[src/rtl/vga_timing_pkg.sv]
// Shared constants and helpers for the VGA raster timing generator.
// Defaults describe 640x480@60 at a 25.2 MHz pixel rate.
package vga_timing_pkg;

  localparam int unsigned POS_W     = 10;
  localparam int unsigned MAX_TOTAL = 1024;

  localparam int unsigned DEF_H_DISPLAY  = 640;
  localparam int unsigned DEF_H_FRONT    = 16;
  localparam int unsigned DEF_H_SYNC     = 96;
  localparam int unsigned DEF_H_BACK     = 48;
  localparam int unsigned DEF_V_DISPLAY  = 480;
  localparam int unsigned DEF_V_FRONT    = 10;
  localparam int unsigned DEF_V_SYNC     = 2;
  localparam int unsigned DEF_V_BACK     = 33;
  localparam int unsigned DEF_FRAME_BITS = 9;

  function automatic int unsigned h_total(input int unsigned display, input int unsigned front,
                                          input int unsigned sync, input int unsigned back);
    return display + front + sync + back;
  endfunction

  function automatic int unsigned v_total(input int unsigned display, input int unsigned front,
                                          input int unsigned sync, input int unsigned back);
    return display + front + sync + back;
  endfunction

endpackage

[src/rtl/vga_timing_gen_if.sv]
// Raster timing bundle between the timing generator and the pixel-colour stage.
interface vga_timing_gen_if
  import vga_timing_pkg::*;
#(
  parameter int unsigned FRAME_BITS = DEF_FRAME_BITS
);
  logic                  ce;
  logic [POS_W-1:0]      hpos;
  logic [POS_W-1:0]      vpos;
  logic                  hsync;
  logic                  vsync;
  logic                  display_on;
  logic                  line_start;
  logic                  frame_start;
  logic [FRAME_BITS-1:0] frame_no;

  modport master (
    input  ce,
    output hpos, vpos, hsync, vsync, display_on, line_start, frame_start, frame_no
  );

  modport slave (
    output ce,
    input  hpos, vpos, hsync, vsync, display_on, line_start, frame_start, frame_no
  );
endinterface

[src/rtl/raster_axis_counter.sv]
// One raster axis: position counter with registered sync/active flags that
// always match the registered position.
module raster_axis_counter
  import vga_timing_pkg::*;
#(
  parameter int unsigned TOTAL      = 800,
  parameter int unsigned SYNC_START = 656,
  parameter int unsigned SYNC_END   = 752,
  parameter int unsigned ACTIVE_END = 640
) (
  input  logic             clk,
  input  logic             rst_n,
  input  logic             advance,
  output logic [POS_W-1:0] pos,
  output logic             wrap,
  output logic             sync_active,
  output logic             active
);

  localparam int unsigned      W1          = POS_W + 1;
  localparam logic [POS_W-1:0] LAST        = POS_W'(TOTAL - 1);
  localparam logic             SYNC_AT_0   = (SYNC_START == 0) && (SYNC_END > 0);
  localparam logic             ACTIVE_AT_0 = (ACTIVE_END > 0);

  logic [POS_W-1:0] pos_q, pos_d;
  logic             sync_q, sync_d;
  logic             active_q, active_d;

  // Flags are derived from the next position so they land on the same edge as pos.
  always_comb begin
    wrap     = advance && (pos_q == LAST);
    pos_d    = pos_q;
    if (advance) begin
      pos_d = wrap ? '0 : pos_q + POS_W'(1);
    end
    sync_d   = ({1'b0, pos_d} >= W1'(SYNC_START)) && ({1'b0, pos_d} < W1'(SYNC_END));
    active_d = {1'b0, pos_d} < W1'(ACTIVE_END);
  end

  always_ff @(posedge clk) begin
    if (!rst_n) begin
      pos_q    <= '0;
      sync_q   <= SYNC_AT_0;
      active_q <= ACTIVE_AT_0;
    end else begin
      pos_q    <= pos_d;
      sync_q   <= sync_d;
      active_q <= active_d;
    end
  end

  assign pos         = pos_q;
  assign sync_active = sync_q;
  assign active      = active_q;

endmodule

[src/rtl/vga_timing_gen.sv]
// VGA raster timing: h/v counters, sync polarity, line/frame strobes and a
// completed-frame counter, all advancing on the pixel clock enable.
module vga_timing_gen
  import vga_timing_pkg::*;
#(
  parameter int unsigned H_DISPLAY  = DEF_H_DISPLAY,
  parameter int unsigned H_FRONT    = DEF_H_FRONT,
  parameter int unsigned H_SYNC     = DEF_H_SYNC,
  parameter int unsigned H_BACK     = DEF_H_BACK,
  parameter int unsigned V_DISPLAY  = DEF_V_DISPLAY,
  parameter int unsigned V_FRONT    = DEF_V_FRONT,
  parameter int unsigned V_SYNC     = DEF_V_SYNC,
  parameter int unsigned V_BACK     = DEF_V_BACK,
  parameter bit          H_SYNC_POL = 1'b0,
  parameter bit          V_SYNC_POL = 1'b0,
  parameter int unsigned FRAME_BITS = DEF_FRAME_BITS
) (
  input  logic              clk,
  input  logic              rst_n,
  vga_timing_gen_if.master  vif
);

  localparam int unsigned H_TOTAL = h_total(H_DISPLAY, H_FRONT, H_SYNC, H_BACK);
  localparam int unsigned V_TOTAL = v_total(V_DISPLAY, V_FRONT, V_SYNC, V_BACK);

  if (H_TOTAL > MAX_TOTAL) begin : g_h_total_check
    $error("vga_timing_gen: H_TOTAL exceeds 10-bit counter range");
  end
  if (V_TOTAL > MAX_TOTAL) begin : g_v_total_check
    $error("vga_timing_gen: V_TOTAL exceeds 10-bit counter range");
  end

  logic                  h_wrap, h_sync_act, h_active;
  logic                  v_wrap, v_sync_act, v_active;
  logic                  line_start_q, frame_start_q;
  logic [FRAME_BITS-1:0] frame_no_q;

  raster_axis_counter #(
    .TOTAL      (H_TOTAL),
    .SYNC_START (H_DISPLAY + H_FRONT),
    .SYNC_END   (H_DISPLAY + H_FRONT + H_SYNC),
    .ACTIVE_END (H_DISPLAY)
  ) u_h_axis (
    .clk         (clk),
    .rst_n       (rst_n),
    .advance     (vif.ce),
    .pos         (vif.hpos),
    .wrap        (h_wrap),
    .sync_active (h_sync_act),
    .active      (h_active)
  );

  // h_wrap already carries ce, so the vertical axis steps once per completed line.
  raster_axis_counter #(
    .TOTAL      (V_TOTAL),
    .SYNC_START (V_DISPLAY + V_FRONT),
    .SYNC_END   (V_DISPLAY + V_FRONT + V_SYNC),
    .ACTIVE_END (V_DISPLAY)
  ) u_v_axis (
    .clk         (clk),
    .rst_n       (rst_n),
    .advance     (h_wrap),
    .pos         (vif.vpos),
    .wrap        (v_wrap),
    .sync_active (v_sync_act),
    .active      (v_active)
  );

  always_ff @(posedge clk) begin
    if (!rst_n) begin
      line_start_q  <= 1'b0;
      frame_start_q <= 1'b0;
      frame_no_q    <= '0;
    end else begin
      line_start_q  <= h_wrap;
      frame_start_q <= v_wrap;
      frame_no_q    <= frame_no_q + FRAME_BITS'(v_wrap);
    end
  end

  assign vif.hsync       = h_sync_act ? H_SYNC_POL : ~H_SYNC_POL;
  assign vif.vsync       = v_sync_act ? V_SYNC_POL : ~V_SYNC_POL;
  assign vif.display_on  = h_active & v_active;
  assign vif.line_start  = line_start_q;
  assign vif.frame_start = frame_start_q;
  assign vif.frame_no    = frame_no_q;

endmodule

[src/flat_wrapper.sv]
// flat-port wrapper written by rule: the top's interface ports become plain ports
module vga_timing_gen_flat import vga_timing_pkg::*;
#(
  parameter int unsigned H_DISPLAY  = DEF_H_DISPLAY,
  parameter int unsigned H_FRONT    = DEF_H_FRONT,
  parameter int unsigned H_SYNC     = DEF_H_SYNC,
  parameter int unsigned H_BACK     = DEF_H_BACK,
  parameter int unsigned V_DISPLAY  = DEF_V_DISPLAY,
  parameter int unsigned V_FRONT    = DEF_V_FRONT,
  parameter int unsigned V_SYNC     = DEF_V_SYNC,
  parameter int unsigned V_BACK     = DEF_V_BACK,
  parameter bit          H_SYNC_POL = 1'b0,
  parameter bit          V_SYNC_POL = 1'b0,
  parameter int unsigned FRAME_BITS = DEF_FRAME_BITS
)
  (clk, rst_n, vif_ce, vif_hpos, vif_vpos, vif_hsync, vif_vsync, vif_display_on, vif_line_start, vif_frame_start, vif_frame_no);
  vga_timing_gen_if #(.FRAME_BITS(FRAME_BITS)) vif_i ();
  input  logic clk;
  input  logic rst_n;
  input wire logic [$bits(vif_i.ce)-1:0] vif_ce;
  output wire logic [$bits(vif_i.hpos)-1:0] vif_hpos;
  output wire logic [$bits(vif_i.vpos)-1:0] vif_vpos;
  output wire logic [$bits(vif_i.hsync)-1:0] vif_hsync;
  output wire logic [$bits(vif_i.vsync)-1:0] vif_vsync;
  output wire logic [$bits(vif_i.display_on)-1:0] vif_display_on;
  output wire logic [$bits(vif_i.line_start)-1:0] vif_line_start;
  output wire logic [$bits(vif_i.frame_start)-1:0] vif_frame_start;
  output wire logic [$bits(vif_i.frame_no)-1:0] vif_frame_no;
  assign vif_i.ce = vif_ce;
  assign vif_hpos = vif_i.hpos;
  assign vif_vpos = vif_i.vpos;
  assign vif_hsync = vif_i.hsync;
  assign vif_vsync = vif_i.vsync;
  assign vif_display_on = vif_i.display_on;
  assign vif_line_start = vif_i.line_start;
  assign vif_frame_start = vif_i.frame_start;
  assign vif_frame_no = vif_i.frame_no;
  vga_timing_gen #(.H_DISPLAY(H_DISPLAY), .H_FRONT(H_FRONT), .H_SYNC(H_SYNC), .H_BACK(H_BACK), .V_DISPLAY(V_DISPLAY), .V_FRONT(V_FRONT), .V_SYNC(V_SYNC), .V_BACK(V_BACK), .H_SYNC_POL(H_SYNC_POL), .V_SYNC_POL(V_SYNC_POL), .FRAME_BITS(FRAME_BITS)) u_core (.clk(clk), .rst_n(rst_n), .vif(vif_i));
endmodule
[config.mk]
export PLATFORM = asap7
export DESIGN_NAME = vga_timing_gen_flat
export DESIGN_NICKNAME = d
export VERILOG_FILES = /design/src/rtl/vga_timing_pkg.sv /design/src/rtl/vga_timing_gen_if.sv /design/src/rtl/raster_axis_counter.sv /design/src/rtl/vga_timing_gen.sv /design/src/flat_wrapper.sv
export SDC_FILE = /design/constraint.sdc
export NUM_CORES = 1
export LEC_CHECK = 0
export BUFFER_PORTS_ARGS = -buffer_cell BUFx4_ASAP7_75t_R
export CAP_MARGIN = 10
export CORE_MARGIN = 0.5
export CORE_UTILIZATION = 35
export CORNER = TC
export DETAILED_ROUTE_END_ITERATION = 8
export PLACE_DENSITY = 0.62
export SKIP_CTS_REPAIR_TIMING = 1
export SYNTH_ARGS = -nofsm -noshare
export SYNTH_HDL_FRONTEND = slang
export SYNTH_SLANG_ARGS = --single-unit
[constraint.sdc]
# times in ps, capacitances in fF
create_clock -name clk -period 335 [get_ports clk]
set_input_delay 67 -clock clk [delete_from_list [all_inputs] [get_ports clk]]
set_output_delay 67 -clock clk [all_outputs]
set_load 0.5 [all_outputs]
==> metrics.txt, run 1 <==
outcome finished, final reports clean; final worst path period share 0.906; TritonCTS clock tree done; largest net degree at the start of global routing 30; Hold WC Path Type primary input to register; Crit Path Category register to register; Distinct cells, synth 32; CP max-delay cell DFFHQNx1; Peak Freq between 3 and 4 GHz; core outline area between 70 and 80 µm²; Ports 37; cells along the critical path INVx4, OR5x1, OR4x1, XNOR2x2, AND5x2; post-synthesis simple-gate area fraction 0.345; Critical Path Source u_core.u_h_axis.pos[7]; first-pass GRT wire length between 700 and 800 µm; Worst EP required approximately 380 ps; yosys warns 1; part of the Yosys area used for sequential elements 0.392; Post-Route WL ~480 µm; fraction of registers with async set/reset 0; vias post-DR between 1500 and 2000; largest family of logic cells by synthesized area simple AND/OR/NAND/NOR gates; vias in the first global route ~1600; Synth Flop Type DFFHQNx1; Port-buffer cells 36; compound-cell area share of the yosys netlist 0.0930; Setup Total Neg Slack 0 ps; nets between 200 and 250; fin. max-slew vios 0; Critical Path End Type register; clk buf depth 2; HPWL Detailed roughly 360 µm; Avg Cell Area, Syn roughly 0.13 µm²; Slew headroom 0.762; CTS root buf BUFx2; Design Power approximately 0.00023 W; clk sink count 35; row count 31; crit start category register; Crit Path Max Fanout 10; leakage 33.0 nW; register bit total from synthesis 35; delay-heaviest family, CP simple AND/OR/NAND/NOR gates; RSZ-0062 raised after global routing no; Die W roughly 9.6 µm; Worst-path clk slew 40 ps; GP Congestion 0.516; Slew @ Worst Pin roughly 76 ps; number of DRC markers in iteration 0 42; share of layout cells above drive strength 1 0.363; Max Cap Viol 0; # setup viols final 0; critical path arrival between 300 and 400 ps; ANT nets after route 0; Total GRT Usage 0.0678; syn_nets between 200 and 250; r2r startpoint u_core.u_h_axis.pos[7]; HP Start rst_n; routed vias/inst around 6; Hold Violations, Final 0; CP max stage delay 85 ps; die height 9.62 µm; CP bufs+invs 1; Initial Utilization 0.364; DR pass1 iterations 4; global route overflow 0; XOR/XNOR share of the synthesized area 0.0768; area of the die a little over 90 µm²; Final Util 0.445; commonest non-fill, non-tap cell in the layout BUFx4; Max Clock Skew around 6.5 ps; Clock Latency Late Sink roughly 55 ps; worst hold slack 48.3 ps; commonest non-fill, non-tap cells in the layout 36 x BUFx4, 35 x DFFHQNx1, 32 x INVx1; Post-Syn Area around 26 µm²; # H-tree levels 2; Cell Pwr Density between 7000 and 8000 nW/µm²; DRC violations left 0; VDD IR max slightly above 2 mV; Adder-Cell Fraction of Synth Area 0; post-layout min period between 300 and 400 ps; antenna fix cells 0; Area Overhead vs Synth 22.2%; Syn Inst Count 203; total CTS buffers 5; wire per inst about 1.6 µm
path summary, 6_finish.rpt:
check                                endpoint  cells past startpoint  slack (ps)
hold reg to reg        u_core.vif.frame_no[6]                      1          65
setup reg to reg  u_core.u_v_axis.sync_active                      5          32
setup / recovery  u_core.u_v_axis.sync_active                      5          32
hold / removal         u_core.u_v_axis.active                      2          48
worst reg2reg max path: cells and delay by family, from the launching register on:
family | cells | stage delay (ps)
and+or+nand+nor | 3 | 162
buffers and inverters | 1 | 15
xor gates and xnor gates | 1 | 33
DFF | 1 | 85
where the power goes:
group | leakage, nW | internal [W] | switching (W)
clock network | 1.21 | 0.0000472 | 0.0000463
registers | 7.65 | 0.000123 | 0.000000816
logic | 24.2 | 0.00000383 | 0.00000389
cells in the mapped netlist (2+ instances only):
library cell  number  area share
AND2x2            17       0.057
AND3x1            17       0.057
AND4x1             6       0.024
AND5x1             4       0.018
AO21x1             8       0.027
AO31x2             2       0.018
BUFx2              3      0.0084
BUFx3              3       0.010
DFFHQNx1          35        0.39
INVx1             32       0.054
INVx2              3      0.0067
NAND2x1            7       0.024
NOR2x1            10       0.034
NOR3x1             2       0.012
OA211x2            3       0.013
OA21x2             2      0.0078
OAI21x1            2      0.0090
OR2x2              4       0.013
OR3x1              6       0.020
OR4x1              9       0.035
OR5x1              7       0.031
XNOR2x1            5       0.034
XNOR2x2            7       0.043
final cells by class:
type	count	area (µm²)
clock inverter	2	0.146
tap	62	1.81
fill	395	39.6
multi-input combinational	124	13.4
inverter	36	1.66
clock buffer	6	0.802
timing repair buffer	37	3.76
sequential	35	10.2
flip-flops by register name, indices dropped and copies added (netlist names):
| signal | flops |
|---|---|
| u_core.u_h_axis.active | 1 |
| u_core.vif.frame_start | 1 |
| u_core.vif.line_start | 1 |
| u_core.vif.frame_no | 9 |
| u_core.u_h_axis.pos | 10 |
| u_core.u_v_axis.pos | 10 |
| u_core.u_v_axis.active | 1 |
| u_core.u_v_axis.sync_active | 1 |
| u_core.u_h_axis.sync_active | 1 |
per-layer routing:
layer / part of all wire / wire, µm / global-route usage
M6: 0 / 0 / 0
M4: 0.076 / 36 / 0.0256
M3: 0.44 / 208 / 0.114
M5: 0.032 / 15 / 0.0257
M7: 0 / 0 / 0
M2: 0.45 / 214 / 0.169
logic make-up after synthesis:
group / after synthesis
and+or+nand+nor: 92
buffers and inverters: 44
DFF: 35
AOI/OAI and AO/OA: 20
xor gates and xnor gates: 12
metrics by stage:
step	area, µm²	setup WS, ps	cells
floorplan	26.0	49.6	203
global placement	30.8	33.6	294
detailed placement	30.8	27.1	294
CTS	31.8	30.8	302
global route	31.8	20.8	302
finish	31.8	31.6	302
No activity file was read; power rests on OpenSTA's default activity.
==> run 2: changes to the inputs <==
PLACE_DENSITY = not set   (was 0.62)
PLACE_DENSITY_LB_ADDON = 0.25   (was not set)
REMOVE_ABC_BUFFERS = 1   (was not set)
SLEW_MARGIN = 20   (was not set)
==> run 2 against run 1 <==
  * Sequential power about the same
  * Final cell count stayed put
  * Utilization down 0.39 points
  * Critical path depth did not move
  * Sequential share of layout area rose by 0.28 points
  * Routed wire length decreased by 2.5%
  * Highest routed layer unchanged
==> metrics.txt, run 2 (synthesis gave the netlist of run 1 again) <==
Cell Pwr Density about 6400 nW/µm²; Crit Path Category register to register; Worst-path clk slew 32 ps; clk buf depth 2; fillcell total ~380; DR pass1 iterations 4; Peak Freq 3.27 GHz; CTS root buf BUFx2; storage element area 10.2 µm²; placed cell count ~290; DRC violations left 0; Worst EP required around 370 ps; Area Overhead vs Synth 21.1%; first-pass GRT wire length between 700 and 800 µm; Total GRT Usage 0.0674; WHS Path Cells 2; Clock Latency Late Sink around 52 ps; vias in the first global route 1722; Ports 37; Hold WC Path Type primary input to register; die height 9.62 µm; Setup Total Neg Slack 0 ps; post-layout min period between 300 and 400 ps; TritonCTS clock tree done; CP max-delay cell AND4x1; Crit Path Max Fanout 12; antenna fix cells 0; filler-free cell count of the finished design between 300 and 400; Comb pwr share 0.038; Port-buffer cells 36; # H-tree levels 2; routed vias/inst 6.03; crit start category register; commonest non-fill, non-tap cell in the layout BUFx4; Max Cap Viol 0; cell internal pwr 0.000156 W; Die W between 9 and 10 µm; number of DRC markers in iteration 0 18; GP Congestion 0.540; nets 242; Worst R2R Path Depth 5; Slew @ Worst Pin around 100 ps; total CTS buffers 5; # setup viols final 0; fin. max-slew vios 0; Net Sw Power 0.0000454 W; area of the die approximately 90 µm²; outcome finished, final reports clean; multi-input combinational cell area about 13 µm²; CP bufs+invs 0; final worst path period share 0.913; Final Util 0.441; VDD IR max about 1.3 mV; sequential share of power 0.617; vias post-DR between 1500 and 2000; share of layout cells above drive strength 1 0.363; RSZ-0062 raised after global routing no; leakage 32.5 nW; delay-heaviest family, CP simple AND/OR/NAND/NOR gates; Design Power slightly above 0.0002 W; Critical Path End Type register; HPWL Detailed around 350 µm; Slew headroom 0.680; Sw Share 0.225; Post-Route WL 463 µm; critical path arrival between 300 and 400 ps; global route overflow 0; Crit path depth 5; commonest non-fill, non-tap cells in the layout 36 x BUFx4, 35 x DFFHQNx1, 32 x INVx1; row count 31; Max Clock Skew 4.21 ps; ANT nets after route 0; Initial Utilization 0.364; Final WS setup just under 30 ps; clk sink count 35; largest net degree at the start of global routing 30; wire per inst 1.53 µm; Hold Violations, Final 0; core outline area slightly above 70 µm²; Clock power frac 0.345; setup slack at placement 26.5 ps; cells along the critical path NOR2x1, AND4x1, AO31x2, AND5x1, AND5x2; CP max stage delay 73 ps
==> run 2: final cells by class <==
| cell class | count | share of cell area |
|---|---|---|
| Timing Repair Buffer | 37 | 0.119 |
| Sequential cell | 35 | 0.324 |
| Multi-Input combinational cell | 124 | 0.425 |
| Inverter | 36 | 0.0528 |
| Tap cell | 62 | 0.0574 |
| Clock buffer | 8 | 0.0213 |
==> run 2: power groups by stage <==
stage	logic (W)	registers, W	clock network, W
after global routing	0.00000817	0.000124	0.0000750
after global placement	0.00000784	0.000130	0
after detailed placement	0.00000776	0.000130	0
after CTS	0.00000779	0.000124	0.0000714
final	0.00000776	0.000124	0.0000695
after floorplan	0.00000386	0.000130	0
==> run 2: per-stage QoR <==
| step | instance area [µm²] | hold WS (ps) |
|---|---|---|
| 2_1_floorplan | 25.3 | 62.0 |
| 3_3_place_gp | 30.8 | 66.4 |
| 3_5_place_dp | 30.8 | 67.4 |
| 4_1_cts | 31.5 | 54.6 |
| 5_1_grt | 31.5 | 54.9 |
| 6_report | 31.5 | 57.6 |
==> run 2: final timing paths <==
| kind | startpoint | end | slack, ps |
|---|---|---|---|
| worst min-delay path | rst_n | u_core.u_v_axis.active | 58 |
| worst min register to register | u_core.vif.frame_no[6] | u_core.vif.frame_no[6] | 67 |
| worst max-delay path | u_core.u_h_axis.pos[0] | u_core.u_v_axis.sync_active | 29 |
| worst max register to register | u_core.u_h_axis.pos[0] | u_core.u_v_axis.sync_active | 29 |
==> run 2: per-layer routing <==
metal	routed length, µm	GRT usage
M6	0	0
M5	9	0.0209
M4	38	0.0229
M7	0	0
M3	211	0.124
M2	203	0.162
==> run 3: changes to the inputs <==
CORE_MARGIN = not set   (was 0.5)
MAX_ROUTING_LAYER = M5   (was not set)
==> run 3 against run 2 <==
  * Combinational power hardly changed
  * Via count is 1.5% lower
  * Sequential power hardly changed
  * Sequential cell count stayed put
  * Critical path type unchanged
  * Highest routed layer unchanged
==> metrics.txt, run 3 (synthesis gave the netlist of run 1 again) <==
cell internal pwr approximately 0.00016 W; clk buf depth 2; Critical Path End u_core.u_v_axis.sync_active; Crit Path Category register to register; filler-free cell count of the finished design about 300; Max Clock Skew ~5.6 ps; Max Cap Viol 0; Post-Route WL ~470 µm; RSZ-0062 raised after global routing no; VDD IR max 1.36 mV; final worst path period share 0.916; CP max stage delay 84 ps; vias post-DR roughly 1800; Sw Share 0.217; DR pass1 iterations 3; TritonCTS clock tree done; CP max-delay cell DFFHQNx1; HPWL Detailed 360 µm; # H-tree levels 2; first-pass GRT wire length 789 µm; Port-buffer cells 36; Worst-path clk slew between 30 and 40 ps; Cell Pwr Density 6530 nW/µm²; Slew headroom 0.685; Net Sw Power 0.0000445 W; vias in the first global route ~1700; cells along the critical path INVx4, OR5x1, OR4x1, XNOR2x2, AND5x2; Comb pwr share 0.038; global route overflow 0; Final Util 0.438; r2r endpoint u_core.u_v_axis.sync_active; Total GRT Usage 0.0721; total CTS buffers 5; Die W about 11 µm; core outline area 71.9 µm²; fillcell total between 400 and 500; placed cell count between 200 and 300; antenna fix cells 0; outcome finished, final reports clean; DRC violations left 0; Critical Path End Type register; routed vias/inst 5.96; CTS root buf BUFx2; crit start category register; nets between 200 and 250; largest net degree at the start of global routing 30; row count 31; die height ~11 µm; post-layout min period ~300 ps; Ports 37; final instance area roughly 31 µm²; Initial Utilization 0.362; Area after DPL 30.7 µm²; area of the die 113 µm²; Clock Latency Late Sink roughly 52 ps; Clock power frac 0.357; commonest non-fill, non-tap cell in the layout BUFx4; # setup viols final 0; Hold WC Path Type primary input to register; Critical Path Source u_core.u_h_axis.pos[7]; worst hold slack 55.1 ps; GP Congestion approximately 0.56; Setup Total Neg Slack 0 ps; number of DRC markers in iteration 0 62; Area Overhead vs Synth 21.0%; leakage 32.4 nW; fin. max-slew vios 0; Hold Violations, Final 0; Worst EP required approximately 370 ps; Peak Freq approximately 3.3 GHz; sequential share of power 0.606; multi-input combinational cell area approximately 13 µm²; clk sink count 35; commonest non-fill, non-tap cells in the layout 36 x BUFx4, 35 x DFFHQNx1, 32 x INVx1; share of layout cells above drive strength 1 0.360; storage element area slightly above 10 µm²; critical path arrival roughly 350 ps; wire per inst roughly 1.6 µm; Worst R2R Path Depth 5; r2r startpoint u_core.u_h_axis.pos[7]; Crit Path Max Fanout 10; Slew @ Worst Pin slightly above 100 ps; R2R Setup Slk between 20 and 30 ps; ANT nets after route 0
-- run 3: through the flow --
stage               setup WS [ps]  power (W)
floorplan                    47.4   0.000134
finish                       28.2   0.000205
detailed placement           27.6   0.000138
CTS                          29.7   0.000208
global placement             28.8   0.000138
global route                 19.4   0.000212
-- run 3: layer usage --
layer / wire [µm] / GRT usage
M2: 214 / 0.138
M3: 195 / 0.0910
M4: 44 / 0.0258
M5: 18 / 0.0189
M6: 0 / -
M7: 0 / -
-- run 3: worst max-delay path: cells and delay by family, from the launching register on --
kind | cells | cell delay [ps]
xor+xnor | 1 | 33
buf+inv | 1 | 14
simple gates | 3 | 161
flops | 1 | 84
-- run 3: power by group through the flow --
stage | Sequential [W] | Clock [W] | Combinational [W]
2_1_floorplan | 0.000130 | 0 | 0.00000386
3_3_place_gp | 0.000130 | 0 | 0.00000789
3_5_place_dp | 0.000130 | 0 | 0.00000782
4_1_cts | 0.000124 | 0.0000755 | 0.00000786
5_1_grt | 0.000124 | 0.0000791 | 0.00000830
6_report | 0.000124 | 0.0000733 | 0.00000774
-- run 3: worst min path at each step --
stage	from	endpoint	slack (ps)	depth (start not counted)
2_1_floorplan	u_core.vif.frame_no[6]	u_core.vif.frame_no[6]	62	1
3_3_place_gp	u_core.vif.frame_no[6]	u_core.vif.frame_no[6]	65	1
5_1_grt	rst_n	u_core.u_h_axis.pos[8]	55	2
4_1_cts	rst_n	u_core.u_v_axis.active	55	2
3_5_place_dp	u_core.vif.frame_no[6]	u_core.vif.frame_no[6]	67	1
6_report	rst_n	u_core.u_h_axis.pos[8]	55	2
-- run 3: area by class of cell --
| type | count | area share |
|---|---|---|
| multi-input cells | 124 | 0.426 |
| repair buffers | 36 | 0.117 |
| inverters | 36 | 0.0528 |
| flip-flops and latches | 35 | 0.324 |
| clock buffers | 8 | 0.0227 |
| well taps | 62 | 0.0575 |
